--- src/rtl/core_ctrl_fsm.sv ---
// core_ctrl_fsm: multi-cycle main control FSM for the RV32I core.
// Sequences FETCH -> DECODE -> EXEC -> (MEM) -> (WB) and drives the imem/dmem
// handshakes plus every datapath enable. It traps on illegal opcodes and on
// memory timeouts.
// Optional build macro CORE_CTRL_PERF_EN adds the cycle_count/instret_count
// performance counters and their ports.
`timescale 1ns/1ps

`ifndef INSTR_SIZE
`define INSTR_SIZE 32
`endif

module core_ctrl_fsm #(
  parameter int MEM_TIMEOUT = 255,
  parameter int TO_W        = 8
) (
  input  logic                   clk,
  input  logic                   rst,
  input  logic [`INSTR_SIZE-1:0] instr,
  output logic                   imem_req,
  input  logic                   imem_ack,
  output logic                   dmem_req,
  output logic                   dmem_we,
  input  logic                   dmem_ack,
  input  logic                   branch_taken,
  output logic                   ir_we,
  output logic                   pc_we,
  output logic [1:0]             pc_sel,
  output logic                   reg_write,
  output logic [1:0]             wb_sel,
  output logic                   alu_src_imm,
  output logic [1:0]             alu_op,
  output logic                   trap,
  output logic [1:0]             trap_cause,
  output logic                   busy
`ifdef CORE_CTRL_PERF_EN
  ,
  output logic [31:0]            cycle_count,
  output logic [31:0]            instret_count
`endif
);

  localparam logic [2:0] S_IDLE   = 3'd0;
  localparam logic [2:0] S_FETCH  = 3'd1;
  localparam logic [2:0] S_DECODE = 3'd2;
  localparam logic [2:0] S_EXEC   = 3'd3;
  localparam logic [2:0] S_MEM    = 3'd4;
  localparam logic [2:0] S_WB     = 3'd5;
  localparam logic [2:0] S_TRAP   = 3'd6;

  localparam logic [6:0] OPC_OP     = 7'b0110011;
  localparam logic [6:0] OPC_OPIMM  = 7'b0010011;
  localparam logic [6:0] OPC_LOAD   = 7'b0000011;
  localparam logic [6:0] OPC_STORE  = 7'b0100011;
  localparam logic [6:0] OPC_BRANCH = 7'b1100011;
  localparam logic [6:0] OPC_JAL    = 7'b1101111;
  localparam logic [6:0] OPC_JALR   = 7'b1100111;
  localparam logic [6:0] OPC_LUI    = 7'b0110111;
  localparam logic [6:0] OPC_AUIPC  = 7'b0010111;

  localparam logic [1:0] PC_PLUS4  = 2'd0;
  localparam logic [1:0] PC_TARGET = 2'd1;
  localparam logic [1:0] PC_JALR   = 2'd2;
  localparam logic [1:0] PC_TRAP   = 2'd3;

  localparam logic [1:0] ALU_ADD   = 2'd0;
  localparam logic [1:0] ALU_FUNCT = 2'd1;
  localparam logic [1:0] ALU_CMP   = 2'd2;
  localparam logic [1:0] ALU_PASS  = 2'd3;

  localparam logic [1:0] WB_ALU  = 2'd0;
  localparam logic [1:0] WB_LOAD = 2'd1;
  localparam logic [1:0] WB_PC4  = 2'd2;

  localparam logic [1:0] CAUSE_ILLEGAL = 2'd1;
  localparam logic [1:0] CAUSE_IMEM_TO = 2'd2;
  localparam logic [1:0] CAUSE_DMEM_TO = 2'd3;

  logic [2:0]      state;
  logic [2:0]      next_state;
  logic [1:0]      cause_q;
  logic [1:0]      next_cause;
  logic [TO_W-1:0] to_cnt;
  logic [6:0]      opcode;
  logic            is_store;
  logic            is_jump;
  logic            legal_opcode;
  logic            wait_state;
  logic            ack_now;
  logic            timed_out;
  logic            unused_instr_bits;

  // The IR is held by the datapath, so the opcode stays valid from DECODE to WB.
  assign opcode            = instr[6:0];
  assign unused_instr_bits = ^instr[`INSTR_SIZE-1:7];
  assign is_store          = (opcode == OPC_STORE);
  assign is_jump           = (opcode == OPC_JAL) || (opcode == OPC_JALR);

  // Decode the legal RV32I base opcode set.
  always_comb begin
    legal_opcode = 1'b0;
    case (opcode)
      OPC_OP, OPC_OPIMM, OPC_LOAD, OPC_STORE, OPC_BRANCH,
      OPC_JAL, OPC_JALR, OPC_LUI, OPC_AUIPC: legal_opcode = 1'b1;
      default:                               legal_opcode = 1'b0;
    endcase
  end

  // Timeout detection. An ack in the final allowed cycle beats the timeout.
  always_comb begin
    wait_state = (state == S_FETCH) || (state == S_MEM);
    ack_now    = (state == S_FETCH) ? imem_ack : dmem_ack;
    timed_out  = (MEM_TIMEOUT != 0) && wait_state && !ack_now &&
                 (int'(to_cnt) == MEM_TIMEOUT - 1);
  end

  // Next-state and trap-cause selection.
  always_comb begin
    next_state = state;
    next_cause = cause_q;
    case (state)
      S_IDLE:   next_state = S_FETCH;
      S_FETCH: begin
        if (imem_ack) begin
          next_state = S_DECODE;
        end else if (timed_out) begin
          next_state = S_TRAP;
          next_cause = CAUSE_IMEM_TO;
        end
      end
      S_DECODE: begin
        if (legal_opcode) begin
          next_state = S_EXEC;
        end else begin
          next_state = S_TRAP;
          next_cause = CAUSE_ILLEGAL;
        end
      end
      S_EXEC: begin
        case (opcode)
          OPC_LOAD, OPC_STORE: next_state = S_MEM;
          OPC_BRANCH:          next_state = S_FETCH;
          default:             next_state = S_WB;
        endcase
      end
      S_MEM: begin
        if (dmem_ack) begin
          next_state = is_store ? S_FETCH : S_WB;
        end else if (timed_out) begin
          next_state = S_TRAP;
          next_cause = CAUSE_DMEM_TO;
        end
      end
      S_WB:     next_state = S_FETCH;
      S_TRAP:   next_state = S_FETCH;
      default:  next_state = S_IDLE;
    endcase
  end

  // State, trap cause and timeout counter registers.
  always_ff @(posedge clk) begin
    if (rst) begin
      state   <= S_IDLE;
      cause_q <= 2'd0;
      to_cnt  <= '0;
    end else begin
      state   <= next_state;
      cause_q <= next_cause;
      if ((next_state != state) || ack_now || !wait_state) begin
        to_cnt <= '0;
      end else begin
        to_cnt <= to_cnt + TO_W'(1);
      end
    end
  end

  // Datapath control outputs, decoded from state, opcode and handshakes.
  always_comb begin
    imem_req    = 1'b0;
    ir_we       = 1'b0;
    dmem_req    = 1'b0;
    dmem_we     = 1'b0;
    pc_we       = 1'b0;
    pc_sel      = PC_PLUS4;
    reg_write   = 1'b0;
    wb_sel      = WB_ALU;
    alu_src_imm = 1'b0;
    alu_op      = ALU_ADD;
    trap        = 1'b0;
    case (state)
      S_FETCH: begin
        imem_req = 1'b1;
        ir_we    = imem_ack;
      end
      S_EXEC: begin
        case (opcode)
          OPC_OP:    alu_op = ALU_FUNCT;
          OPC_OPIMM: begin
            alu_op      = ALU_FUNCT;
            alu_src_imm = 1'b1;
          end
          OPC_LOAD, OPC_STORE: begin
            alu_op      = ALU_ADD;
            alu_src_imm = 1'b1;
          end
          OPC_BRANCH: begin
            alu_op = ALU_CMP;
            pc_we  = 1'b1;
            pc_sel = branch_taken ? PC_TARGET : PC_PLUS4;
          end
          OPC_JAL: begin
            pc_we  = 1'b1;
            pc_sel = PC_TARGET;
          end
          OPC_JALR: begin
            pc_we  = 1'b1;
            pc_sel = PC_JALR;
          end
          OPC_LUI:   alu_op = ALU_PASS;
          default:   alu_op = ALU_ADD;
        endcase
      end
      S_MEM: begin
        dmem_req = 1'b1;
        dmem_we  = is_store;
        pc_we    = is_store && dmem_ack;
      end
      S_WB: begin
        reg_write = 1'b1;
        if (opcode == OPC_LOAD) begin
          wb_sel = WB_LOAD;
        end else if (is_jump) begin
          wb_sel = WB_PC4;
        end
        pc_we = !is_jump;
      end
      S_TRAP: begin
        trap   = 1'b1;
        pc_we  = 1'b1;
        pc_sel = PC_TRAP;
      end
      default: ;
    endcase
  end

  assign trap_cause = cause_q;
  assign busy       = (state != S_IDLE);

`ifdef CORE_CTRL_PERF_EN
  logic retire;

  // An instruction retires on its final transition back into FETCH.
  assign retire = (state == S_WB) ||
                  ((state == S_MEM) && is_store && dmem_ack) ||
                  ((state == S_EXEC) && (opcode == OPC_BRANCH));

  // Busy-cycle and retired-instruction counters, wrapping modulo 2^32.
  always_ff @(posedge clk) begin
    if (rst) begin
      cycle_count   <= 32'd0;
      instret_count <= 32'd0;
    end else begin
      if (busy) begin
        cycle_count <= cycle_count + 32'd1;
      end
      if (retire) begin
        instret_count <= instret_count + 32'd1;
      end
    end
  end
`endif

endmodule

--- config.mk ---
export PLATFORM = asap7
export DESIGN_NAME = core_ctrl_fsm
export DESIGN_NICKNAME = d
export VERILOG_FILES = /design/src/rtl/core_ctrl_fsm.sv
export SDC_FILE = /design/constraint.sdc
export NUM_CORES = 1
export LEC_CHECK = 0
export BUFFER_PORTS_ARGS = -buffer_cell BUFx3_ASAP7_75t_R
export CORE_MARGIN = 2
export CORE_UTILIZATION = 25
export CORNER = TC
export CTS_CLUSTER_SIZE = 8
export DETAILED_ROUTE_END_ITERATION = 10
export GPL_TIMING_DRIVEN = 1
export SLEW_MARGIN = 0
export SYNTH_ARGS = -nofsm -noshare
export SYNTH_HDL_FRONTEND = slang
export SYNTH_SLANG_ARGS = --single-unit
export TNS_END_PERCENT = 100
--- constraint.sdc ---
# times in ps, capacitances in fF
create_clock -name clk -period 240 [get_ports clk]
set_clock_uncertainty 5 [all_clocks]
set_input_delay 12 -clock clk [delete_from_list [all_inputs] [get_ports clk]]
set_output_delay 12 -clock clk [all_outputs]
set_load 10 [all_outputs]
==> metrics.yaml, run 1 <==
hold_class: "in2reg"
setup_tns_ps: -255
die_w_um: 11.4
num_rows: 26
drive_above_1_share_pct: 61.1
syn2layout_area_growth_pct: 77.3
grt_pass1_vias: 1348
synth_ff_type: "DFFHQNx1"
final.min_clock_period_ps: 285
arrival_ps: 268
synth_compound_area_share_pct: 21.9
syn-cell-area_um2: 13.8
violations: "setup timing"
maxSlewHeadroom_pct: 85.7
p_leak_nw: 32.4
wl_per_cell_um: 1.60
netlist_top_cells_count: "INVx1 (15), AND3x1 (14), DFFHQNx1 (13)"
h-tree-depth: 1
clock_path_buffers: 2
drcViolationCount: 0
vdd_drop_max_v: 0.00196
worstSetupEndpointType: "primary output"
ys_seq_elements: 13
vias: 1339
yosysMostFrequentCell: "INVx1"
cp.required_ps: 223
status: "finished with violations"
synthSimpleGateAreaFrac_pct: 38.2
io-pin-count: 54
timing.rr.start: "state[2]$_SDFF_PP0_"
synth.top_cells.by_area: "DFFHQNx1 (27%), AND3x1 (8.9%), AND2x2 (7.0%), OR3x1 (7.0%), OA21x2 (6.7%)"
period_share_pct: 119
syn_avg_cell_area_um2: 0.114
ff2ff_path_depth: 8
fin_area_um2: 24.5
ant_nets: 0
yosysSeqAreaShare_pct: 27.5
finalMaxSlewViolations: 0
clk_pin_slew_ps: 24
postPlaceCellArea_um2: 20.2
pwr-share-comb_pct: 56.4
grt_pass1_wl_um: 624
first_pass_iters: 2
synth_xor_area_share_pct: 3.48
synth-async-reset-ratio_pct: 0
start_kind: "flop"
layout_setup_ws_ps: -44.7
crit_type: "reg2out"
cts.sinks: 13
vias_per_cell: 5.53
layout.nets: 228
grt_max_degree: 9
hpwl_um: 310
fmax_ghz: 3.51
yosysTopAreaCellShare_pct: 27.5
syn_nets: 158
ctsRootBufferMaster: "BUFx2"
p_int_uw: 164
powerDensity_nw_per_um2: 10600
synth_top_area_cell: "DFFHQNx1"
diodes: 0
die_h_um: 11.4
cts_tree: "built"
overflow: 0
switching_share_pct: 36.7
synthCells: 121
synth_warnings: 1
place_ws_ps: -14.2
worstHoldStart: "rst"
whs_path_depth: 4
pwr-share-clk_pct: 14.5
start_util_pct: 26.8
place.gp.congestion: 0.513
synth_fa_ha_area_share_pct: 0
hold_ws_ps: 2.41
min_to: "trap_cause[1]$_SDFFE_PP0P_"
die_area_um2: 131
setup_viol: 16
drtIter0Drc: 17
grt_util_all_layers_pct: 3.56
drv_cap: 0
switching_power_uw: 95.0
path_max_fanout: 3
io_buffers: 28
core_area_um2: 51.6
seq_power_share_pct: 29.1
ys_types: 25
timing.rr.end: "trap_cause[1]$_SDFFE_PP0P_"
worstMarginPinSlew_ps: 45.8
synth_comb_area_leader: "simple AND/OR/NAND/NOR gates"
r2r_setup_slack_ps: -18
cts_buffers: 3
clock_latency_ps: 42
final-hold-violation-count: 0
rsz0062_at_grt: "yes"
routed_wl_um: 387
worst max-delay path: stages, from the launching register on:
cell	delay [ps]
DFFHQNx1	60
INVx2	17
OR3x1	22
BUFx3	21
INVx3	7
AND3x4	23
AND2x4	18
OR3x2	33
BUFx6f	23
how the worst max path moves through the flow:
stage	start	end	cells past startpoint
2_1_floorplan	state[1]$_SDFF_PP0_	trap_cause[1]$_SDFFE_PP0P_	6
3_3_place_gp	to_cnt[4]$_SDFF_PP0_	trap_cause[1]$_SDFFE_PP0P_	5
3_5_place_dp	state[2]$_SDFF_PP0_	trap_cause[1]$_SDFFE_PP0P_	6
4_1_cts	state[1]$_SDFF_PP0_	pc_we	8
5_1_grt	state[1]$_SDFF_PP0_	pc_we	8
6_report	state[1]$_SDFF_PP0_	pc_we	8
repair_timing:
action / 4_1_cts / 5_1_grt
resized for setup: 45 / 18
hold buffers: 2 / 0
endpoints found under the setup margin: 24 / 27
pin swaps: 12 / 16
endpoints found under the hold margin: 4 / 0
setup buffers: 9 / 4
power groups by stage:
stage	Combinational [mW]	Clock [mW]	Sequential (mW)
after floorplan	0.0829	0	0.0785
after global placement	0.115	0	0.0787
after detailed placement	0.115	0	0.0787
after CTS	0.140	0.0381	0.0754
after global routing	0.151	0.0399	0.0756
final	0.146	0.0374	0.0754
layout by cell type (no fill, tap or decap):
cell type,netlist,layout
INVx2,2,5
OA31x2,1,1
OA21x2,9,9
OA211x2,3,3
OR3x2,0,1
AND3x1,14,8
NOR2x1,5,5
INVx1,15,11
XOR2x2,3,3
AO22x1,1,1
BUFx3,2,40
AND2x4,0,6
BUFx12f,0,4
OR3x1,11,10
BUFx6f,1,24
AOI211x1,2,2
AO21x1,6,6
AND2x2,11,5
OR4x1,4,4
INVx3,0,1
NOR3x1,2,2
OAI21x1,2,2
NAND2x1,5,5
OAI22x1,1,1
OR2x2,2,2
BUFx2,2,6
DFFHQNx1,13,13
AND3x4,0,6
OR5x1,3,3
AO221x1,1,1
per-layer routing:
| layer | track usage (%) | routed length, µm | vias up |
|---|---|---|---|
| M5 | 0.950 | 9 | 0 |
| M3 | 7.25 | 187 | 88 |
| M1 | - | - | 558 |
| M6 | 0 | 0 | 0 |
| M7 | 0 | 0 | - |
| M2 | 6.77 | 139 | 679 |
| M4 | 2.36 | 51 | 14 |
stage by stage:
| step | power (mW) | std cells | utilization (%) |
|---|---|---|---|
| floorplan | 0.161 | 121 | - |
| global placement | 0.194 | 225 | 39.1 |
| detailed placement | 0.194 | 225 | 39.1 |
| CTS | 0.254 | 240 | 45.6 |
| global route | 0.267 | 242 | 47.5 |
| finish | 0.259 | 242 | 47.5 |
kinds of logic (layout without fill, tap and decap cells):
kind of cell           after synthesis  after routing
AND/OR/NAND/NOR                     57             57
AO/OA/AOI/OAI                       26             26
flip-flops                          13             13
buffers and inverters               22             91
XOR/XNOR                             3              3
registers in the layout, indices dropped and copies added (netlist names):
name / cells
to_cnt: 8
state: 3
trap_cause: 2
area by class of cell:
cell class	instances	area [µm²]
Sequential cell	13	3.79
Fill cell	254	27.1
Inverter	17	0.846
Clock buffer	4	0.292
Multi-Input combinational cell	86	9.84
Timing Repair Buffer	70	8.19
Tap cell	52	1.52
No activity file was read; power rests on OpenSTA's default activity.
==> run 2, diff against run 1 <==
- MAX_ROUTING_LAYER: not set -> M5
==> run 2 against run 1 <==
Compared with the run above: highest routed layer unchanged; setup slack improved by 1.0 ps; critical path depth unchanged; clock power about the same; largest cell class unchanged; critical endpoint unchanged; the flow still finishes with violations (setup timing); sequential share of layout area decreased by 0.31 points; final cell count increased by 1.2%; routed wire length increased by 2.6%.
==> metrics.yaml, run 2 (synthesis gave the netlist of run 1 again) <==
final.min_clock_period_ps: 284  # -1.02 ps
drcViolationCount: 0  # unchanged
die_h_um: 11.4  # unchanged
grt_util_all_layers_pct: 4.65  # +1.1 points
path_cells: "INVx2, OR3x1, BUFx3, INVx3, AND3x4, AND2x4, OR3x2, BUFx6f"
cts.sinks: 13  # unchanged
vias: 1372  # +2.5%
clock_latency_ps: 41  # about the same
regArea_um2: 3.79  # unchanged
io_buffers: 28  # unchanged
hold_class: "in2reg"
status: "finished with violations"
drive_above_1_share_pct: 62.2  # +1.1 points
wl_per_cell_um: 1.62  # +1.3%
fillers: 255  # +0.39%
path_max_fanout: 2  # -1
setup_tns_ps: -236  # +18.9 ps
maxSlewHeadroom_pct: 85.8  # +0.13 points
period_share_pct: 118  # -0.43 points
hpwl_um: 309  # -0.32%
h-tree-depth: 1  # unchanged
rsz0062_at_grt: "yes"
largest_register: "to_cnt"
worstMarginPinSlew_ps: 45.4  # -0.403 ps
cts_tree: "built"
multi_input_area_um2: 9.96  # +1.2%
dp_cells: 225  # unchanged
routed_wl_um: 397  # +2.6%
vias_per_cell: 5.60  # +1.2%
overflow: 0  # unchanged
arrival_ps: 267  # about the same
syn2layout_area_growth_pct: 80.9
first_pass_iters: 2  # unchanged
start_util_pct: 26.8  # unchanged
layout.nets: 231  # +1.3%
layout_setup_ws_ps: -43.7  # +1.02 ps
powerDensity_nw_per_um2: 10700  # +0.80%
drtIter0Drc: 35  # +18
vdd_drop_max_v: 0.00203  # +3.3%
fmax_ghz: 3.52  # +0.36%
start_kind: "flop"
num_rows: 26  # unchanged
cp.required_ps: 223  # about the same
violations: "setup timing"
die_w_um: 11.4  # unchanged
grt_pass1_vias: 1391  # +3.2%
grt_max_degree: 9  # unchanged
largest_reg_flops: 8  # unchanged
diodes: 0  # unchanged
ctsRootBufferMaster: "BUFx2"
clock_path_buffers: 2  # unchanged
p_leak_nw: 33.2  # +2.6%
power_uw: 266  # +2.8%
ant_nets: 0  # unchanged
cts_buffers: 3  # unchanged
crit_type: "reg2out"
die_area_um2: 131  # unchanged
clk_pin_slew_ps: 24  # about the same
drv_cap: 0  # unchanged
post-route-util_pct: 48.4  # +0.96 points
grt_pass1_wl_um: 625  # +0.16%
fin_area_um2: 25.0  # +2.0%
worstSetupEndpointType: "primary output"
finalMaxSlewViolations: 0  # unchanged
final_cell_mix: "BUFx3 (43), BUFx6f (23), DFFHQNx1 (13)"
postPlaceCellArea_um2: 20.2  # unchanged
cp_slowest_cell: "DFFHQNx1"
core_area_um2: 51.6  # unchanged
slowest_delay_ps: 62  # +2 ps
final-hold-violation-count: 0  # unchanged
final_cells: 245  # +1.2%
mostFrequentLayoutCell: "BUFx3"
io-pin-count: 54  # unchanged
place.gp.congestion: 0.573  # +12%
setup_viol: 15  # -1
==> run 2: changes by cell type in the layout (fill, tap and decap cells not counted) <==
| cell | previous run | this run |
|---|---|---|
| NOR2x2 | 0 | 1 |
| BUFx6f | 24 | 23 |
| BUFx12f | 4 | 5 |
| NOR2x1 | 5 | 4 |
| AND2x2 | 5 | 4 |
| AND2x4 | 6 | 7 |
| BUFx3 | 40 | 43 |
==> run 2: power by group <==
part | internal, mW | total (mW) | switching, mW
registers | 0.0721 | 0.0754 | 0.00330
logic | 0.0802 | 0.153 | 0.0730
clock network | 0.0169 | 0.0376 | 0.0207
==> run 2: through the flow <==
step | hold WS [ps] | setup WS [ps]
6_report | 2.79 | -43.7
5_1_grt | 3.42 | -52.6
4_1_cts | 1.66 | -44.7
3_5_place_dp | 19.5 | -14.2
3_3_place_gp | 19.1 | -10.3
2_1_floorplan | 2.69 | -30.8
==> run 2: repair_timing <==
action	in CTS	in global routing
cloned	0	0
hold buffers	2	0
resized for setup	45	21
setup endpoints to repair	24	27
endpoints found under the hold margin	4	0
setup buffers	10	6
pin swaps	14	16
==> run 2: path summary, 6_finish.rpt <==
check,startpoint,end,slack (ps),cells past startpoint
min,rst,trap_cause[1]$_SDFFE_PP0P_,3,4
max reg2reg,state[1]$_SDFF_PP0_,trap_cause[1]$_SDFFE_PP0P_,-22,9
min reg2reg,trap_cause[1]$_SDFFE_PP0P_,trap_cause[1]$_SDFFE_PP0P_,52,1
max,state[0]$_SDFF_PP0_,pc_we,-44,8
==> run 2: layout make-up <==
class | instances | area share, %
Multi-Input combinational cell | 86 | 39.9
Timing Repair Buffer | 73 | 34.3
Sequential cell | 13 | 15.2
Tap cell | 52 | 6.07
Inverter | 17 | 3.39
Clock buffer | 4 | 1.17
==> run 2: critical path, delay by kind of cell, from the launching register on <==
family	cells	cell delay [ps]
simple gates	4	95
buf+inv	4	66
flops	1	62
==> run 2: layer usage <==
layer	GRT usage, %	vias to the layer above	wire, µm
M1	-	564	-
M4	2.48	18	48
M6	-	0	0
M3	7.48	73	194
M2	6.45	717	144
M5	0.980	0	10
M7	-	-	0
==> run 3, diff against run 2 <==
- clock period: 240 -> 316 ps (I/O delays scaled with it)
==> run 3 against run 2 <==
Compared with the run above: cell area fell by 27%; clock-buffer cell count is the same; non-clock buffer count decreased by 39; sequential power fell by 23%; setup slack improved by 55 ps; critical path depth shrank 1; the run now ends clean; largest cell class unchanged; combinational power decreased by 50%; total power is 39% lower; register-to-register slack better by 60 ps; first-iteration DRC count rose by 23%; critical path type unchanged.
==> metrics.yaml, run 3 (synthesis gave the netlist of run 1 again) <==
arrival_ps: 284  # +17 ps
path_cells: "INVx1, OR3x1, INVx2, AND3x2, AND2x2, OR3x2, BUFx3"
place_ws_ps: 39.0  # +53.2 ps
wl_per_cell_um: 1.57  # -3.2%
layout_setup_ws_ps: 11.2  # +55.0 ps
syn2layout_area_growth_pct: 31.4
overflow: 0  # unchanged
regArea_um2: 3.79  # unchanged
clock_path_buffers: 2  # unchanged
drv_cap: 0  # unchanged
die_area_um2: 131  # unchanged
first_pass_iters: 3  # +1
min_to: "trap_cause[1]$_SDFFE_PP0P_"
die_w_um: 11.4  # unchanged
final-hold-violation-count: 0  # unchanged
post-route-util_pct: 35.2  # -13 points
clock_latency_ps: 41  # about the same
timing.rr.end: "to_cnt[2]$_SDFF_PP0_"
drtIter0Drc: 43  # +23%
ff2ff_path_depth: 6  # -3
startpoint: "state[0]$_SDFF_PP0_"
whs_path_depth: 4  # unchanged
drcViolationCount: 0  # unchanged
ant_nets: 0  # unchanged
vias_per_cell: 5.73  # +2.4%
period_share_pct: 96.4
num_rows: 26  # unchanged
vias: 1181  # -14%
rsz0062_at_grt: "no"
cts_setup_buffers: 0  # -10
hpwl_um: 278  # -10%
start_util_pct: 26.8  # unchanged
worstMarginPinSlew_ps: 59.8  # +14.4 ps
place.gp.congestion: 0.553  # -3.5%
finalMaxSlewViolations: 0  # unchanged
power_uw: 162  # -39%
setup_tns_ps: 0  # +236 ps
grt_pass1_vias: 1145  # -18%
p_int_uw: 98.9  # -42%
final_cells: 206  # -16%
vdd_drop_max_v: 0.00129  # -36%
start_kind: "flop"
postPlaceCellArea_um2: 17.7  # -12%
powerDensity_nw_per_um2: 8930  # -16%
ctsRootBufferMaster: "BUFx2"
final_cell_mix: "BUFx3 (32), INVx1 (14), AND3x1 (13), DFFHQNx1 (13), AND2x2 (11)"
setup_viol: 0  # -15
fillers: 264  # +3.5%
dp_cells: 200  # -11%
multi_input_area_um2: 8.81  # -12%
diodes: 0  # unchanged
io_buffers: 28  # unchanged
routed_wl_um: 323  # -19%
maxSlewHeadroom_pct: 81.3  # -4.5 points
hold_class: "in2reg"
r2r_setup_slack_ps: 39  # +60 ps
pwr-share-comb_pct: 47.1  # -11 points
cts_resized: 0  # -100%
drive_above_1_share_pct: 46.8  # -15 points
cp_slowest_cell: "DFFHQNx1"
largest_register: "to_cnt"
switching_share_pct: 39.0  # +2.5 points
hold_ws_ps: 7.46  # +4.67 ps
io-pin-count: 54  # unchanged
fmax_ghz: 3.28
p_leak_nw: 17.7  # -47%
grt_util_all_layers_pct: 3.85  # -0.80 points
grt_max_degree: 9  # unchanged
mostFrequentLayoutCell: "BUFx3"
crit_type: "reg2out"
die_h_um: 11.4  # unchanged
h-tree-depth: 1  # unchanged
seq_power_share_pct: 35.7  # +7.4 points
timing.rr.start: "state[0]$_SDFF_PP0_"
clk_pin_slew_ps: 23  # about the same
layout.nets: 192  # -17%
pwr-share-clk_pct: 17.2  # +3.1 points
status: "finished clean"
cts_buffers: 3  # unchanged
largest_reg_flops: 8  # unchanged
grt_pass1_wl_um: 517  # -17%
core_area_um2: 51.6  # unchanged
path_max_fanout: 5  # +3
fin_area_um2: 18.1  # -27%
slowest_delay_ps: 64  # +2 ps
cts_tree: "built"
switching_power_uw: 63.1  # -35%
cts.sinks: 13  # unchanged
worstSetupEndpointType: "primary output"
worstHoldStart: "rst"
final.min_clock_period_ps: 305
cp.required_ps: 295  # +72 ps
-- run 3: power by group through the flow --
stage | Combinational (mW) | Sequential, mW | Clock [mW]
2_1_floorplan | 0.0607 | 0.0593 | 0
6_report | 0.0763 | 0.0578 | 0.0279
4_1_cts | 0.0770 | 0.0578 | 0.0286
5_1_grt | 0.0791 | 0.0579 | 0.0302
3_3_place_gp | 0.0758 | 0.0598 | 0
3_5_place_dp | 0.0766 | 0.0598 | 0
-- run 3: routing by layer --
layer | vias up | track usage [%] | wire length, µm
M1 | 486 | - | -
M2 | 606 | 5.45 | 116
M3 | 70 | 5.84 | 149
M4 | 19 | 2.42 | 50
M5 | 0 | 0.797 | 7
M6 | 0 | - | 0
M7 | - | - | 0
-- run 3: area by class of cell --
type,instances,area share (%)
multi-input cells,86,48.6
flip-flops and latches,13,20.9
repair buffers,34,16.2
well taps,52,8.36
inverters,17,4.34
clock buffers,4,1.61
-- run 3: worst max-delay path, delay by kind of cell (launching register included) --
kind                   cells  cell delay [ps]
buffers and inverters      3               69
DFF                        1               64
and+or+nand+nor            4              108
-- run 3: worst max-delay path by stage --
| stage | to | slack [ps] | cells after the start |
|---|---|---|---|
| 3_3_place_gp | to_cnt[6]$_SDFF_PP0_ | 42 | 6 |
| 2_1_floorplan | pc_we | 10 | 6 |
| 3_5_place_dp | to_cnt[3]$_SDFF_PP0_ | 39 | 6 |
| 5_1_grt | pc_we | 2 | 7 |
| 6_report | pc_we | 11 | 7 |
| 4_1_cts | pc_we | 12 | 7 |
-- run 3: timing repair --
item,CTS,global route
hold buffers,2,0
endpoints found under the setup margin,0,0
endpoints found under the hold margin,1,0
